**src/rtl/semafor_pkg.sv**
```systemverilog
// Shared types and timing defaults for the traffic-light controller.
// Pedestrian request FSM states and cycle budgets derived from CLK_HZ.
package semafor_pkg;

    typedef enum logic [1:0] {
        IDLE    = 2'd0,
        PENDING = 2'd1,
        SERVING = 2'd2,
        LOCKOUT = 2'd3
    } ped_state_e;

    localparam int CLK_HZ = 50_000_000;

    // 1 ms debounce, 5 ms post-service lockout at CLK_HZ
    localparam int DEF_DEBOUNCE_CYCLES = CLK_HZ / 1000;
    localparam int DEF_LOCKOUT_CYCLES  = CLK_HZ / 200;
    localparam int DEF_CNT_W           = 8;

endpackage

```
**src/rtl/btn_debounce.sv**
```systemverilog
// Push-button conditioning: 2-flop synchroniser, debounce filter and
// a registered one-cycle pulse on each debounced rising edge.
module btn_debounce
    import semafor_pkg::*;
#(
    parameter int DEBOUNCE_CYCLES = DEF_DEBOUNCE_CYCLES
) (
    input  logic clk,
    input  logic rst,
    input  logic button_raw,
    output logic btn_clean,
    output logic press_pulse
);

    localparam int DB_W = $clog2(DEBOUNCE_CYCLES);

    logic            s1_q, s2_q;
    logic [DB_W-1:0] cnt_q, cnt_d;
    logic            clean_q, clean_d;
    logic            pulse_q, pulse_d;

    always_comb begin
        cnt_d   = '0;
        clean_d = clean_q;
        pulse_d = 1'b0;
        if (s2_q != clean_q) begin
            // the edge that would reach DEBOUNCE_CYCLES flips the level
            if (cnt_q == DB_W'(DEBOUNCE_CYCLES - 1)) begin
                clean_d = s2_q;
                pulse_d = s2_q;
            end else begin
                cnt_d = cnt_q + 1'b1;
            end
        end
    end

    always_ff @(posedge clk) begin
        if (rst) begin
            s1_q    <= 1'b0;
            s2_q    <= 1'b0;
            cnt_q   <= '0;
            clean_q <= 1'b0;
            pulse_q <= 1'b0;
        end else begin
            s1_q    <= button_raw;
            s2_q    <= s1_q;
            cnt_q   <= cnt_d;
            clean_q <= clean_d;
            pulse_q <= pulse_d;
        end
    end

    assign btn_clean   = clean_q;
    assign press_pulse = pulse_q;

endmodule

```
**src/rtl/pedestrian_request.sv**
```systemverilog
// Pedestrian crossing request: conditioned button feeds a req/ack FSM
// with a post-service lockout and a saturating ignored-press counter.
module pedestrian_request
    import semafor_pkg::*;
#(
    parameter int DEBOUNCE_CYCLES = DEF_DEBOUNCE_CYCLES,
    parameter int LOCKOUT_CYCLES  = DEF_LOCKOUT_CYCLES,
    parameter int CNT_W           = DEF_CNT_W
) (
    input  logic             clk,
    input  logic             rst,
    input  logic             button_raw,
    input  logic             ack,
    input  logic             busy,
    output logic             btn_clean,
    output logic             press_pulse,
    output logic             req,
    output logic             lockout,
    output logic [CNT_W-1:0] ignored_cnt
);

    localparam int LK_W = (LOCKOUT_CYCLES > 1) ? $clog2(LOCKOUT_CYCLES) : 1;

    ped_state_e       state_q, state_d;
    logic [LK_W-1:0]  lk_q, lk_d;
    logic [CNT_W-1:0] ign_q, ign_d;
    logic             req_q, req_d;
    logic             lockout_q, lockout_d;

    btn_debounce #(
        .DEBOUNCE_CYCLES(DEBOUNCE_CYCLES)
    ) u_debounce (
        .clk        (clk),
        .rst        (rst),
        .button_raw (button_raw),
        .btn_clean  (btn_clean),
        .press_pulse(press_pulse)
    );

    always_comb begin
        state_d = state_q;
        lk_d    = lk_q;
        ign_d   = ign_q;
        unique case (state_q)
            IDLE: begin
                if (press_pulse) state_d = PENDING;
            end
            PENDING: begin
                if (ack) state_d = SERVING;
            end
            SERVING: begin
                if (!busy) begin
                    state_d = LOCKOUT;
                    lk_d    = LK_W'(LOCKOUT_CYCLES - 1);
                end
            end
            LOCKOUT: begin
                if (lk_q == '0) state_d = IDLE;
                else            lk_d    = lk_q - 1'b1;
            end
            default: state_d = IDLE;
        endcase
        // any press outside IDLE is rejected, counter saturates
        if (press_pulse && state_q != IDLE && ign_q != '1)
            ign_d = ign_q + 1'b1;
        req_d     = (state_d == PENDING);
        lockout_d = (state_d == LOCKOUT);
    end

    always_ff @(posedge clk) begin
        if (rst) begin
            state_q   <= IDLE;
            lk_q      <= '0;
            ign_q     <= '0;
            req_q     <= 1'b0;
            lockout_q <= 1'b0;
        end else begin
            state_q   <= state_d;
            lk_q      <= lk_d;
            ign_q     <= ign_d;
            req_q     <= req_d;
            lockout_q <= lockout_d;
        end
    end

    assign req         = req_q;
    assign lockout     = lockout_q;
    assign ignored_cnt = ign_q;

endmodule

```
**config.mk**
```make
export PLATFORM = ihp-sg13g2
export DESIGN_NAME = pedestrian_request
export DESIGN_NICKNAME = d
export VERILOG_FILES = /design/src/rtl/semafor_pkg.sv /design/src/rtl/btn_debounce.sv /design/src/rtl/pedestrian_request.sv
export SDC_FILE = /design/constraint.sdc
export NUM_CORES = 1
export LEC_CHECK = 0
export ABC_AREA = 1
export ABC_CLOCK_PERIOD_IN_PS = 1900
export BUFFER_PORTS_ARGS = -buffer_cell sg13g2_buf_2
export CORE_MARGIN = 30
export CORE_UTILIZATION = 45
export DETAILED_ROUTE_END_ITERATION = 12
export PLACE_DENSITY_LB_ADDON = 0.25
export SKIP_CTS_REPAIR_TIMING = 1
export SLEW_MARGIN = 10
export SYNTH_ARGS = -nofsm -noshare
export SYNTH_HDL_FRONTEND = slang
export SYNTH_SLANG_ARGS = --single-unit
export TNS_END_PERCENT = 10
```
**constraint.sdc**
```tcl
create_clock -name clk -period 1.9 [get_ports clk]
set_input_delay 0 -clock clk [delete_from_list [all_inputs] [get_ports clk]]
set_output_delay 0 -clock clk [all_outputs]
set_load 0.05 [all_outputs]
```
==> flow_summary.yaml, run 1 <==
timing:
  setup_violations: 0
  tns_ps: 0
  rsz0062_at_grt: "yes"
  clock-skew-final_ps: 3.95
  drv_fanout: 0
  finalHoldViolations: 0
  relSlewSlack_pct: 90.8
  fin_crit_sh_pct: 89.9
  timing.final.ws_setup_ps: 191
  timing_worst_slew_pin_value_ps: 230
  layout_min_cycle_time_ps: 1710
  timing_max_transition_violations_final: 0
  max_freq_mhz: 585
critical_path:
  minimum_setup_slack_among_reg_to_reg_paths_ps: 190
  cp-end-kind: "flop"
  critical_path.cell_chain: "nor2_2 -> nand4_1 -> nor3_2 -> nand4_1 -> nor3_2 -> nand3_1 -> nand2_1 -> buf_1 -> buf_1 -> nand3_1 -> nand2_1 -> nor2b_1"
  critical-path-max-stage-delay_ps: 220
  cp-start-kind: "flop"
  rr_startpoint: "lk_q[0]$_SDFFE_PP0P_"
  critical_path_start: "lk_q[0]$_SDFFE_PP0P_"
  critical_path.top_delay_family: "simple AND/OR/NAND/NOR gates"
  path_max_fanout: 7
  cp_slowest_cell: "sg13g2_nand4_1"
  setup.worst_path.class: "flop to flop"
  crit_required_ps: 2020
  arrival_ps: 1830
  critical_path_buf_inv_count: 2
clocking:
  clock_path_buffers: 2
  cts.sink_count: 50
  root_buffer: "sg13g2_buf_4"
  tritoncts.num_buffers: 9
  htreeDepth: 3
  clock_tree_from_tritoncts: "built"
  clk-insertion-delay-late_ps: 230
  clk_transition_reported_paths_ps: 50
grt:
  number_of_antenna_violations_at_the_first_check_in_global_routing: 0
  maximum_number_of_pins_on_one_net_before_global_route_repair: 9
  grt_util_all_layers_pct: 3.83
  vias_in_the_first_global_route: 2045
  grt_pass1_wl_um: 11600
  grt_overflow_total: 0
synth:
  syn_area_per_cell_um2: 14.9
  synth_xor_xnor_area_share_pct: 1.60
  dominantRegCellSynth: "sg13g2_dfrbpq_1"
  synth_compound_gate_area_share_pct: 7.39
  synth_comb_area_leader: "simple AND/OR/NAND/NOR gates"
  postSynthCellCount: 306
  synth.lib_cells_used.distinct: 24
  ys_seq_elements: 50
  yosys.cell_count.top_type: "sg13g2_dfrbpq_1"
  synth_simple_gate_area_share_pct: 30.7
  synthMuxAreaShare_pct: 0
  synth_warnings: 1
  netlist_top_cells_count: "sg13g2_dfrbpq_1 (50), sg13g2_nand2_1 (45), sg13g2_nor2_1 (41), sg13g2_inv_1 (40)"
  synthDominantAreaCellType: "sg13g2_dfrbpq_1"
  synth.yosys.seq_area_share_pct: 53.9
  synthDominantCellAreaShare_pct: 53.9
  post_synth_main_area_contributors: "sg13g2_dfrbpq_1 (54%), sg13g2_nand2_1 (7.2%), sg13g2_nor2_1 (6.5%)"
  syn_area_um2: 4550
route:
  route.detailed.drc: 0
  wl_per_cell_um: 17.3
  finalWirelength_um: 6880
  via_per_inst: 5.04
  detailroute.via_count: 2006
  drt_pass1_iterations: 4
  drt-initial-drc-count: 65
  ant_nets_after_route: 0
power:
  power_per_cell_area_nw_per_um2: 351
  vdd.ir_drop.worst_mv: 3.33
  part_of_the_total_power_dissipated_in_sequential_elements_pct: 75.9
  cellInternalPower_mw: 1.62
  p_leak_nw: 298
  comb_power_share_pct: 1.9
  p_sw_uw: 254
  power.clock.fraction_pct: 22.2
  swShare_pct: 13.6
floorplan:
  tap_cells: 0
  die_width_um: 161
  boundaryPins: 17
  floorplan.die_area_um2: 25800
  site_rows: 26
  start_util_pct: 46.3
  floorplan.core_area_um2: 9810
  chip_height_um: 161
run:
  drv_cap: 0
final_layout:
  insertedDiodeCount: 0
  area_delta_synth_final_pct: 17.3
  num-nets-final: 399
  post_route_cells_drive_above_1_share_pct: 8.79
place:
  pre_cts_setup_slack_ps: 106
  port-buffer-count: 16
  globalplace.congestion: 0.475
  dp_hpwl_um: 5280
worst_hold_path:
  hold_start: "busy"
  worst_min_path_class: "input port to flop"
run_status:
  outcome: "completed"
-- flip-flops by register name (all words and copies together), names as in the netlist --
name and count:
lk_q 18, u_debounce.cnt_q 16, ignored_cnt 8, state_q 2
lockout 1, req 1, u_debounce.btn_clean 1, u_debounce.press_pulse 1
u_debounce.s1_q 1, u_debounce.s2_q 1
-- layout by cell type, fill, tap and decap left out --
cell type and n:
sg13g2_buf_2 17, sg13g2_and3_1 1, sg13g2_nand4_1 3, sg13g2_nand2b_1 2
sg13g2_nor4_1 3, sg13g2_nor3_1 21, sg13g2_inv_1 46, sg13g2_nor3_2 3
sg13g2_o21ai_1 15, sg13g2_a21oi_1 22, sg13g2_nand2_2 1, sg13g2_nand3b_1 1
sg13g2_nand2b_2 2, sg13g2_dfrbpq_1 50, sg13g2_and2_1 2, sg13g2_nor2b_1 20
sg13g2_nand3_1 17, sg13g2_buf_1 15, sg13g2_tiehi 50, sg13g2_buf_4 9
sg13g2_nor2_1 41, sg13g2_nor2b_2 2, sg13g2_xnor2_1 5, sg13g2_dlygate4sd3_1 4
sg13g2_nand2_1 45, sg13g2_nor2_2 1
-- metrics by stage --
step | hold WS, ps | std cells | cell area, µm² | utilization (%) | total power, mW
after floorplan | 90.1 | 355 | 4900 | - | 1.46
after global placement | 155 | 376 | 5070 | 51.7 | 1.47
after detailed placement | 158 | 376 | 5070 | 51.7 | 1.47
after CTS | -92.6 | 391 | 5240 | 53.4 | 1.88
after global routing | 126 | 398 | 5330 | 54.3 | 1.94
final | 122 | 398 | 5330 | 54.3 | 1.87
-- worst min-delay path, stage by stage --
cell and delay, ps:
sg13g2_buf_2 60, sg13g2_nand3b_1 110, sg13g2_a21oi_1 80, sg13g2_nor2b_1 70
-- metal layers --
metal | wire length, µm | part of all wire, % | global-route usage (%)
Metal4 | 113 | 1.6 | 0.0692
Metal3 | 2730 | 40 | 5.82
Metal2 | 4040 | 59 | 9.88
Metal5 | 0 | 0 | 0
-- cells by family after synthesis --
kind of cell / after synthesis
flip-flops: 50
XOR/XNOR: 5
AO/OA/AOI/OAI: 37
buffers and inverters: 48
other: 1
AND/OR/NAND/NOR: 165
-- power groups by stage --
stage	Combinational, mW	Sequential [mW]	Clock (mW)
after floorplan	0.0217	1.44	0
after global placement	0.0284	1.44	0
after detailed placement	0.0287	1.44	0
after CTS	0.0287	1.42	0.436
after global routing	0.0402	1.42	0.478
final	0.0353	1.42	0.415
-- final cells by class --
type | count | area, µm²
clock buffers | 9 | 131
clock inverters | 6 | 32.7
fillers | 562 | 4480
inverters | 40 | 218
multi-input cells | 207 | 1810
flip-flops and latches | 50 | 2450
tie cells | 50 | 363
repair buffers | 36 | 328
-- final timing paths --
| kind | end | depth (start not counted) |
|---|---|---|
| min | lk_q[17]$_SDFFE_PP0P_ | 4 |
| max | lk_q[5]$_SDFFE_PP0P_ | 12 |
| max reg2reg | lk_q[5]$_SDFFE_PP0P_ | 12 |
| min reg2reg | u_debounce.s2_q$_SDFF_PP0_ | 1 |
Power figures use the tool's default switching activity.
==> inputs of run 2 (changes only) <==
--- a/config.mk
+++ b/config.mk
@@ -6,14 +6,14 @@
 export NUM_CORES = 1
 export LEC_CHECK = 0
 export ABC_AREA = 1
-export ABC_CLOCK_PERIOD_IN_PS = 1900
+export ABC_CLOCK_PERIOD_IN_PS = 1560
 export BUFFER_PORTS_ARGS = -buffer_cell sg13g2_buf_2
 export CORE_MARGIN = 30
 export CORE_UTILIZATION = 45
 export DETAILED_ROUTE_END_ITERATION = 12
 export PLACE_DENSITY_LB_ADDON = 0.25
 export SKIP_CTS_REPAIR_TIMING = 1
-export SLEW_MARGIN = 10
+export SLEW_MARGIN = 20
 export SYNTH_ARGS = -nofsm -noshare
 export SYNTH_HDL_FRONTEND = slang
 export SYNTH_SLANG_ARGS = --single-unit
==> constraint.sdc (replaced) <==
create_clock -name clk -period 1.56 [get_ports clk]
set_input_delay 0 -clock clk [delete_from_list [all_inputs] [get_ports clk]]
set_output_delay 0 -clock clk [all_outputs]
set_load 0.05 [all_outputs]
==> run 2 against run 1 <==
Effect of this change: register-to-register slack worse by 140 ps; cell area grew 1.7%; setup slack got worse by 140 ps; critical path type unchanged; largest power group unchanged; via count rose by 1.7%; power is 22% higher.
==> flow_summary.yaml, run 2 (synthesis gave the netlist of run 1 again) <==
route:
  ant_nets_after_route: 0
  via_per_inst: 5.02
  finalWirelength_um: 7110
  drt_pass1_iterations: 4
  route.detailed.drc: 0
  wl_per_cell_um: 17.5
  drt-initial-drc-count: 87
  detailroute.via_count: 2040
final_layout:
  post_layout_nonfiller_instances: 406
  largest_register_ffs: 18
  registers.top_by_ff_count: "lk_q"
  area_delta_synth_final_pct: 19.3
  final_cell_mix: "sg13g2_tiehi (50), sg13g2_dfrbpq_1 (48), sg13g2_inv_1 (44)"
  nFillCells: 559
  num-nets-final: 407
  insertedDiodeCount: 0
  post_route_cells_drive_above_1_share_pct: 11.6
  layout_commonest_cell: "sg13g2_tiehi"
critical_path:
  cp-start-kind: "flop"
  setup.worst_path.class: "flop to flop"
  critical-path-max-stage-delay_ps: 190
  cp_slowest_cell: "sg13g2_dfrbpq_1"
  crit_required_ps: 1670
  arrival_ps: 1620
  cp-end-kind: "flop"
  critical_path.cell_chain: "inv_1 -> nand4_1 -> nor3_2 -> nand4_1 -> nor3_2 -> nand3_1 -> nand2_2 -> nand2_2 -> buf_4 -> nand2b_2 -> nor2b_1"
  minimum_setup_slack_among_reg_to_reg_paths_ps: 50
  path_max_fanout: 5
timing:
  setup_violations: 0
  layout_min_cycle_time_ps: 1510
  timing_max_transition_violations_final: 0
  max_freq_mhz: 664
  whs_ps: 133
  fin_crit_sh_pct: 96.6
  rsz0062_at_grt: "yes"
  relSlewSlack_pct: 92.3
  clock-skew-final_ps: 4.82
  finalHoldViolations: 0
  drv_fanout: 0
  timing_worst_slew_pin_value_ps: 192
power:
  cellInternalPower_mw: 1.97
  swShare_pct: 13.6
  vdd.ir_drop.worst_mv: 5.02
  power.clock.fraction_pct: 22.2
  p_sw_uw: 310
  part_of_the_total_power_dissipated_in_sequential_elements_pct: 76.0
  p_leak_nw: 293
  power_per_cell_area_nw_per_um2: 420
  comb_power_share_pct: 1.8
clocking:
  root_buffer: "sg13g2_buf_4"
  clk_transition_reported_paths_ps: 50
  clock_tree_from_tritoncts: "built"
  htreeDepth: 3
  cts.sink_count: 50
  clk-insertion-delay-late_ps: 230
  clock_path_buffers: 2
  tritoncts.num_buffers: 9
floorplan:
  tap_cells: 0
  boundaryPins: 17
  chip_height_um: 161
  floorplan.die_area_um2: 25800
  die_width_um: 161
  start_util_pct: 46.3
  site_rows: 26
  floorplan.core_area_um2: 9810
grt:
  grt_overflow_total: 0
  grt_util_all_layers_pct: 3.82
  maximum_number_of_pins_on_one_net_before_global_route_repair: 9
  number_of_antenna_violations_at_the_first_check_in_global_routing: 0
  grt_pass1_wl_um: 11300
  vias_in_the_first_global_route: 1962
place:
  dp_hpwl_um: 5360
  port-buffer-count: 16
  post-place-cells: 380
  globalplace.congestion: 0.472
run_status:
  outcome: "completed"
worst_hold_path:
  worst_min_path_class: "input port to flop"
run:
  drv_cap: 0
-- run 2: cell count changes in the layout (fill, tap and decap cells not counted), moves of 2 or more --
cell and delta:
sg13g2_buf_1 +6, sg13g2_buf_4 +2, sg13g2_dfrbpq_1 -2, sg13g2_dfrbpq_2 +2, sg13g2_inv_1 -2, sg13g2_inv_2 +2, sg13g2_nand2_1 -4, sg13g2_nand2_2 +4
-- run 2: per-stage QoR --
step / power [mW] / setup TNS [ps] / setup WS [ps] / util [%] / instance area, µm²
final: 2.28 / 0 / 52.9 / 55.3 / 5420
after global routing: 2.35 / -351 / -50.9 / 55.3 / 5420
after CTS: 2.30 / -89.1 / -78.2 / 53.7 / 5270
after detailed placement: 1.79 / -46.3 / -46.3 / 52.0 / 5100
after global placement: 1.79 / -24.6 / -24.6 / 52.0 / 5100
after floorplan: 1.78 / 0 / 37.6 / - / 4900
-- run 2: power by group through the flow --
stage / sequential [mW] / clock, mW / combinational (mW)
global route: 1.73 / 0.579 / 0.0478
floorplan: 1.75 / 0 / 0.0264
detailed placement: 1.76 / 0 / 0.0356
CTS: 1.73 / 0.532 / 0.0355
finish: 1.73 / 0.505 / 0.0418
global placement: 1.75 / 0 / 0.0350
-- run 2: path summary, 6_finish.rpt --
path,start,endpoint,depth (start not counted)
worst min register to register,u_debounce.s1_q$_SDFF_PP0_,u_debounce.s2_q$_SDFF_PP0_,1
worst max-delay path,lk_q[3]$_SDFFE_PP0P_,lk_q[10]$_SDFFE_PP0P_,11
worst min-delay path,busy,lk_q[4]$_SDFFE_PP0P_,5
worst max register to register,lk_q[3]$_SDFFE_PP0P_,lk_q[10]$_SDFFE_PP0P_,11
-- run 2: worst max-delay path: cells and delay by family (launching register included) --
kind,cells,cell delay (ps)
AND/OR/NAND/NOR,9,1040
flip-flops,1,190
buffers and inverters,2,160
-- run 2: cell type report --
type	instances	area (µm²)	share of cell area [%]
tie cells	50	363	6.69
repair buffers	44	394	7.26
flip-flops and latches	50	2450	45.2
clock buffers	9	131	2.41
inverters	40	221	4.08
clock inverters	6	32.7	0.602
multi-input cells	207	1830	33.7
-- run 2: metal layers --
layer	vias to the layer above	GRT usage (%)	routed length, µm
Metal5	-	0	0
Metal4	0	0	39
Metal3	11	5.75	2810
Metal2	863	9.98	4250
Metal1	1166	-	-
==> inputs of run 3 (changes only) <==
--- a/config.mk
+++ b/config.mk
@@ -6,7 +6,7 @@
 export NUM_CORES = 1
 export LEC_CHECK = 0
 export ABC_AREA = 1
-export ABC_CLOCK_PERIOD_IN_PS = 1560
+export ABC_CLOCK_PERIOD_IN_PS = 1200
 export BUFFER_PORTS_ARGS = -buffer_cell sg13g2_buf_2
 export CORE_MARGIN = 30
 export CORE_UTILIZATION = 45
==> constraint.sdc (replaced) <==
create_clock -name clk -period 1.2 [get_ports clk]
set_input_delay 0 -clock clk [delete_from_list [all_inputs] [get_ports clk]]
set_output_delay 0 -clock clk [all_outputs]
set_load 0.05 [all_outputs]
==> run 3 against run 2 <==
Effect of this change: first-iteration DRC count shrank 3.4%; highest routed layer unchanged; cell count grew 11%; global-route usage grew 0.28 points; routed wire length grew 7.9%; largest cell class unchanged; critical path type unchanged; via count grew 8.3%; hold slack gained 16 ps; the run now ends with negative setup slack unresolved; critical path depth grew 2.
==> flow_summary.yaml, run 3 (synthesis gave the netlist of run 1 again) <==
grt:
  grt.metal2_usage_pct: 10.5
  vias_in_the_first_global_route: 2195
  grt_pass1_wl_um: 12300
  grt_util_all_layers_pct: 4.10
  globalRoutemetal4Util_pct: 0.0865
  maximum_number_of_pins_on_one_net_before_global_route_repair: 9
  gr-max-usage-layer: "Metal2"
  grt_overflow_total: 0
  gr-usage-metal3_pct: 6.30
  number_of_antenna_violations_at_the_first_check_in_global_routing: 0
critical_path:
  crit_required_ps: 1320
  rr_startpoint: "lk_q[0]$_SDFFE_PP0P_"
  setup.worst_path.class: "flop to flop"
  path_max_fanout: 8
  cp-start-kind: "flop"
  cp-end-kind: "flop"
  critical_path_start: "lk_q[0]$_SDFFE_PP0P_"
  arrival_ps: 1610
timing:
  fin_crit_sh_pct: 124
  relSlewSlack_pct: 89.3
  max_freq_mhz: 670
  timing_worst_slew_pin_value_ps: 267
  finalHoldViolations: 0
  clock-skew-final_ps: 4.65
  rsz0062_at_grt: "yes"
  timing.final.ws_setup_ps: -292
  tns_ps: -5390
  timing_max_transition_violations_final: 0
  setup_violations: 26
  drv_fanout: 0
  layout_min_cycle_time_ps: 1490
route:
  finalWirelength_um: 7660
  wl_per_cell_um: 17.0
  drt-initial-drc-count: 84
  route.detailed.drc: 0
  ant_nets_after_route: 0
  detailroute.via_count: 2209
  via_per_inst: 4.91
  drt_pass1_iterations: 4
clocking:
  cts.sink_count: 50
  root_buffer: "sg13g2_buf_4"
  tritoncts.num_buffers: 9
  clk_transition_reported_paths_ps: 50
  clock_path_buffers: 2
  clock_tree_from_tritoncts: "built"
  htreeDepth: 3
  clk-insertion-delay-late_ps: 230
power:
  p_leak_nw: 269
  total_power_mw: 2.96
  power_per_cell_area_nw_per_um2: 508
  vdd.ir_drop.worst_mv: 5.58
final_layout:
  final_cell_mix: "sg13g2_buf_1 (59), sg13g2_tiehi (50), sg13g2_inv_1 (46)"
  num-nets-final: 451
  insertedDiodeCount: 0
  stdcell_area_um2: 5840
  largest_register_ffs: 18
  post_route_cells_drive_above_1_share_pct: 15.6
  layout_commonest_cell: "sg13g2_buf_1"
  registers.top_by_ff_count: "lk_q"
  area_delta_synth_final_pct: 28.4
place:
  port-buffer-count: 16
  dp_hpwl_um: 5750
  pre_cts_setup_slack_ps: -293
  globalplace.congestion: 0.479
  postPlaceCellArea_um2: 5450
floorplan:
  die_width_um: 161
  site_rows: 26
  floorplan.die_area_um2: 25800
  floorplan.core_area_um2: 9810
  chip_height_um: 161
  start_util_pct: 46.3
  boundaryPins: 17
  tap_cells: 0
worst_hold_path:
  hold_start: "busy"
  worst_min_path_class: "input port to flop"
run:
  drv_cap: 0
run_status:
  violations: "negative setup slack"
  outcome: "finished, violations left"
==> run 3: critical path, cell delays in order (launching register included) <==
cell	delay, ps
sg13g2_dfrbpq_2	190
sg13g2_nor2_2	60
sg13g2_nand4_1	170
sg13g2_nor3_2	110
sg13g2_nand4_1	100
sg13g2_buf_2	100
sg13g2_nor3_2	80
sg13g2_nand3_1	130
sg13g2_nand2_2	70
sg13g2_nand2_2	80
sg13g2_buf_8	110
sg13g2_buf_1	70
sg13g2_nor2_1	60
sg13g2_nor2b_1	40
==> run 3: where the power goes <==
group	switching [mW]	internal, mW
Sequential	0.00110	2.25
Clock	0.363	0.291
Combinational	0.0380	0.0190
Total	0.402	2.56
==> run 3: final timing paths <==
kind                                end  slack [ps]  cells after the start
min reg2reg  u_debounce.s2_q$_SDFF_PP0_         270                      1
max reg2reg       lk_q[14]$_SDFFE_PP0P_        -290                     13
min               lk_q[17]$_SDFFE_PP0P_         150                      4
max               lk_q[14]$_SDFFE_PP0P_        -290                     13
==> run 3: area by class of cell <==
type | instances | area (µm²)
timing repair buffer | 88 | 742
sequential | 50 | 2460
clock buffer | 9 | 131
clock inverter | 6 | 32.7
inverter | 40 | 218
fill | 571 | 3980
tie | 50 | 363
multi-input combinational | 207 | 1890
==> run 3: metal layers <==
metal	wire (µm)	share of wire, %
Metal5	0	0
Metal4	245	3.2
Metal3	2980	39
Metal2	4440	58
==> run 3: through the flow <==
stage / std cells / hold slack (ps) / utilization [%]
2_1_floorplan: 355 / 90.1 / -
3_3_place_gp: 424 / 154 / 55.5
3_5_place_dp: 424 / 160 / 55.5
4_1_cts: 439 / -95.0 / 57.2
5_1_grt: 450 / 160 / 59.5
6_report: 450 / 149 / 59.5
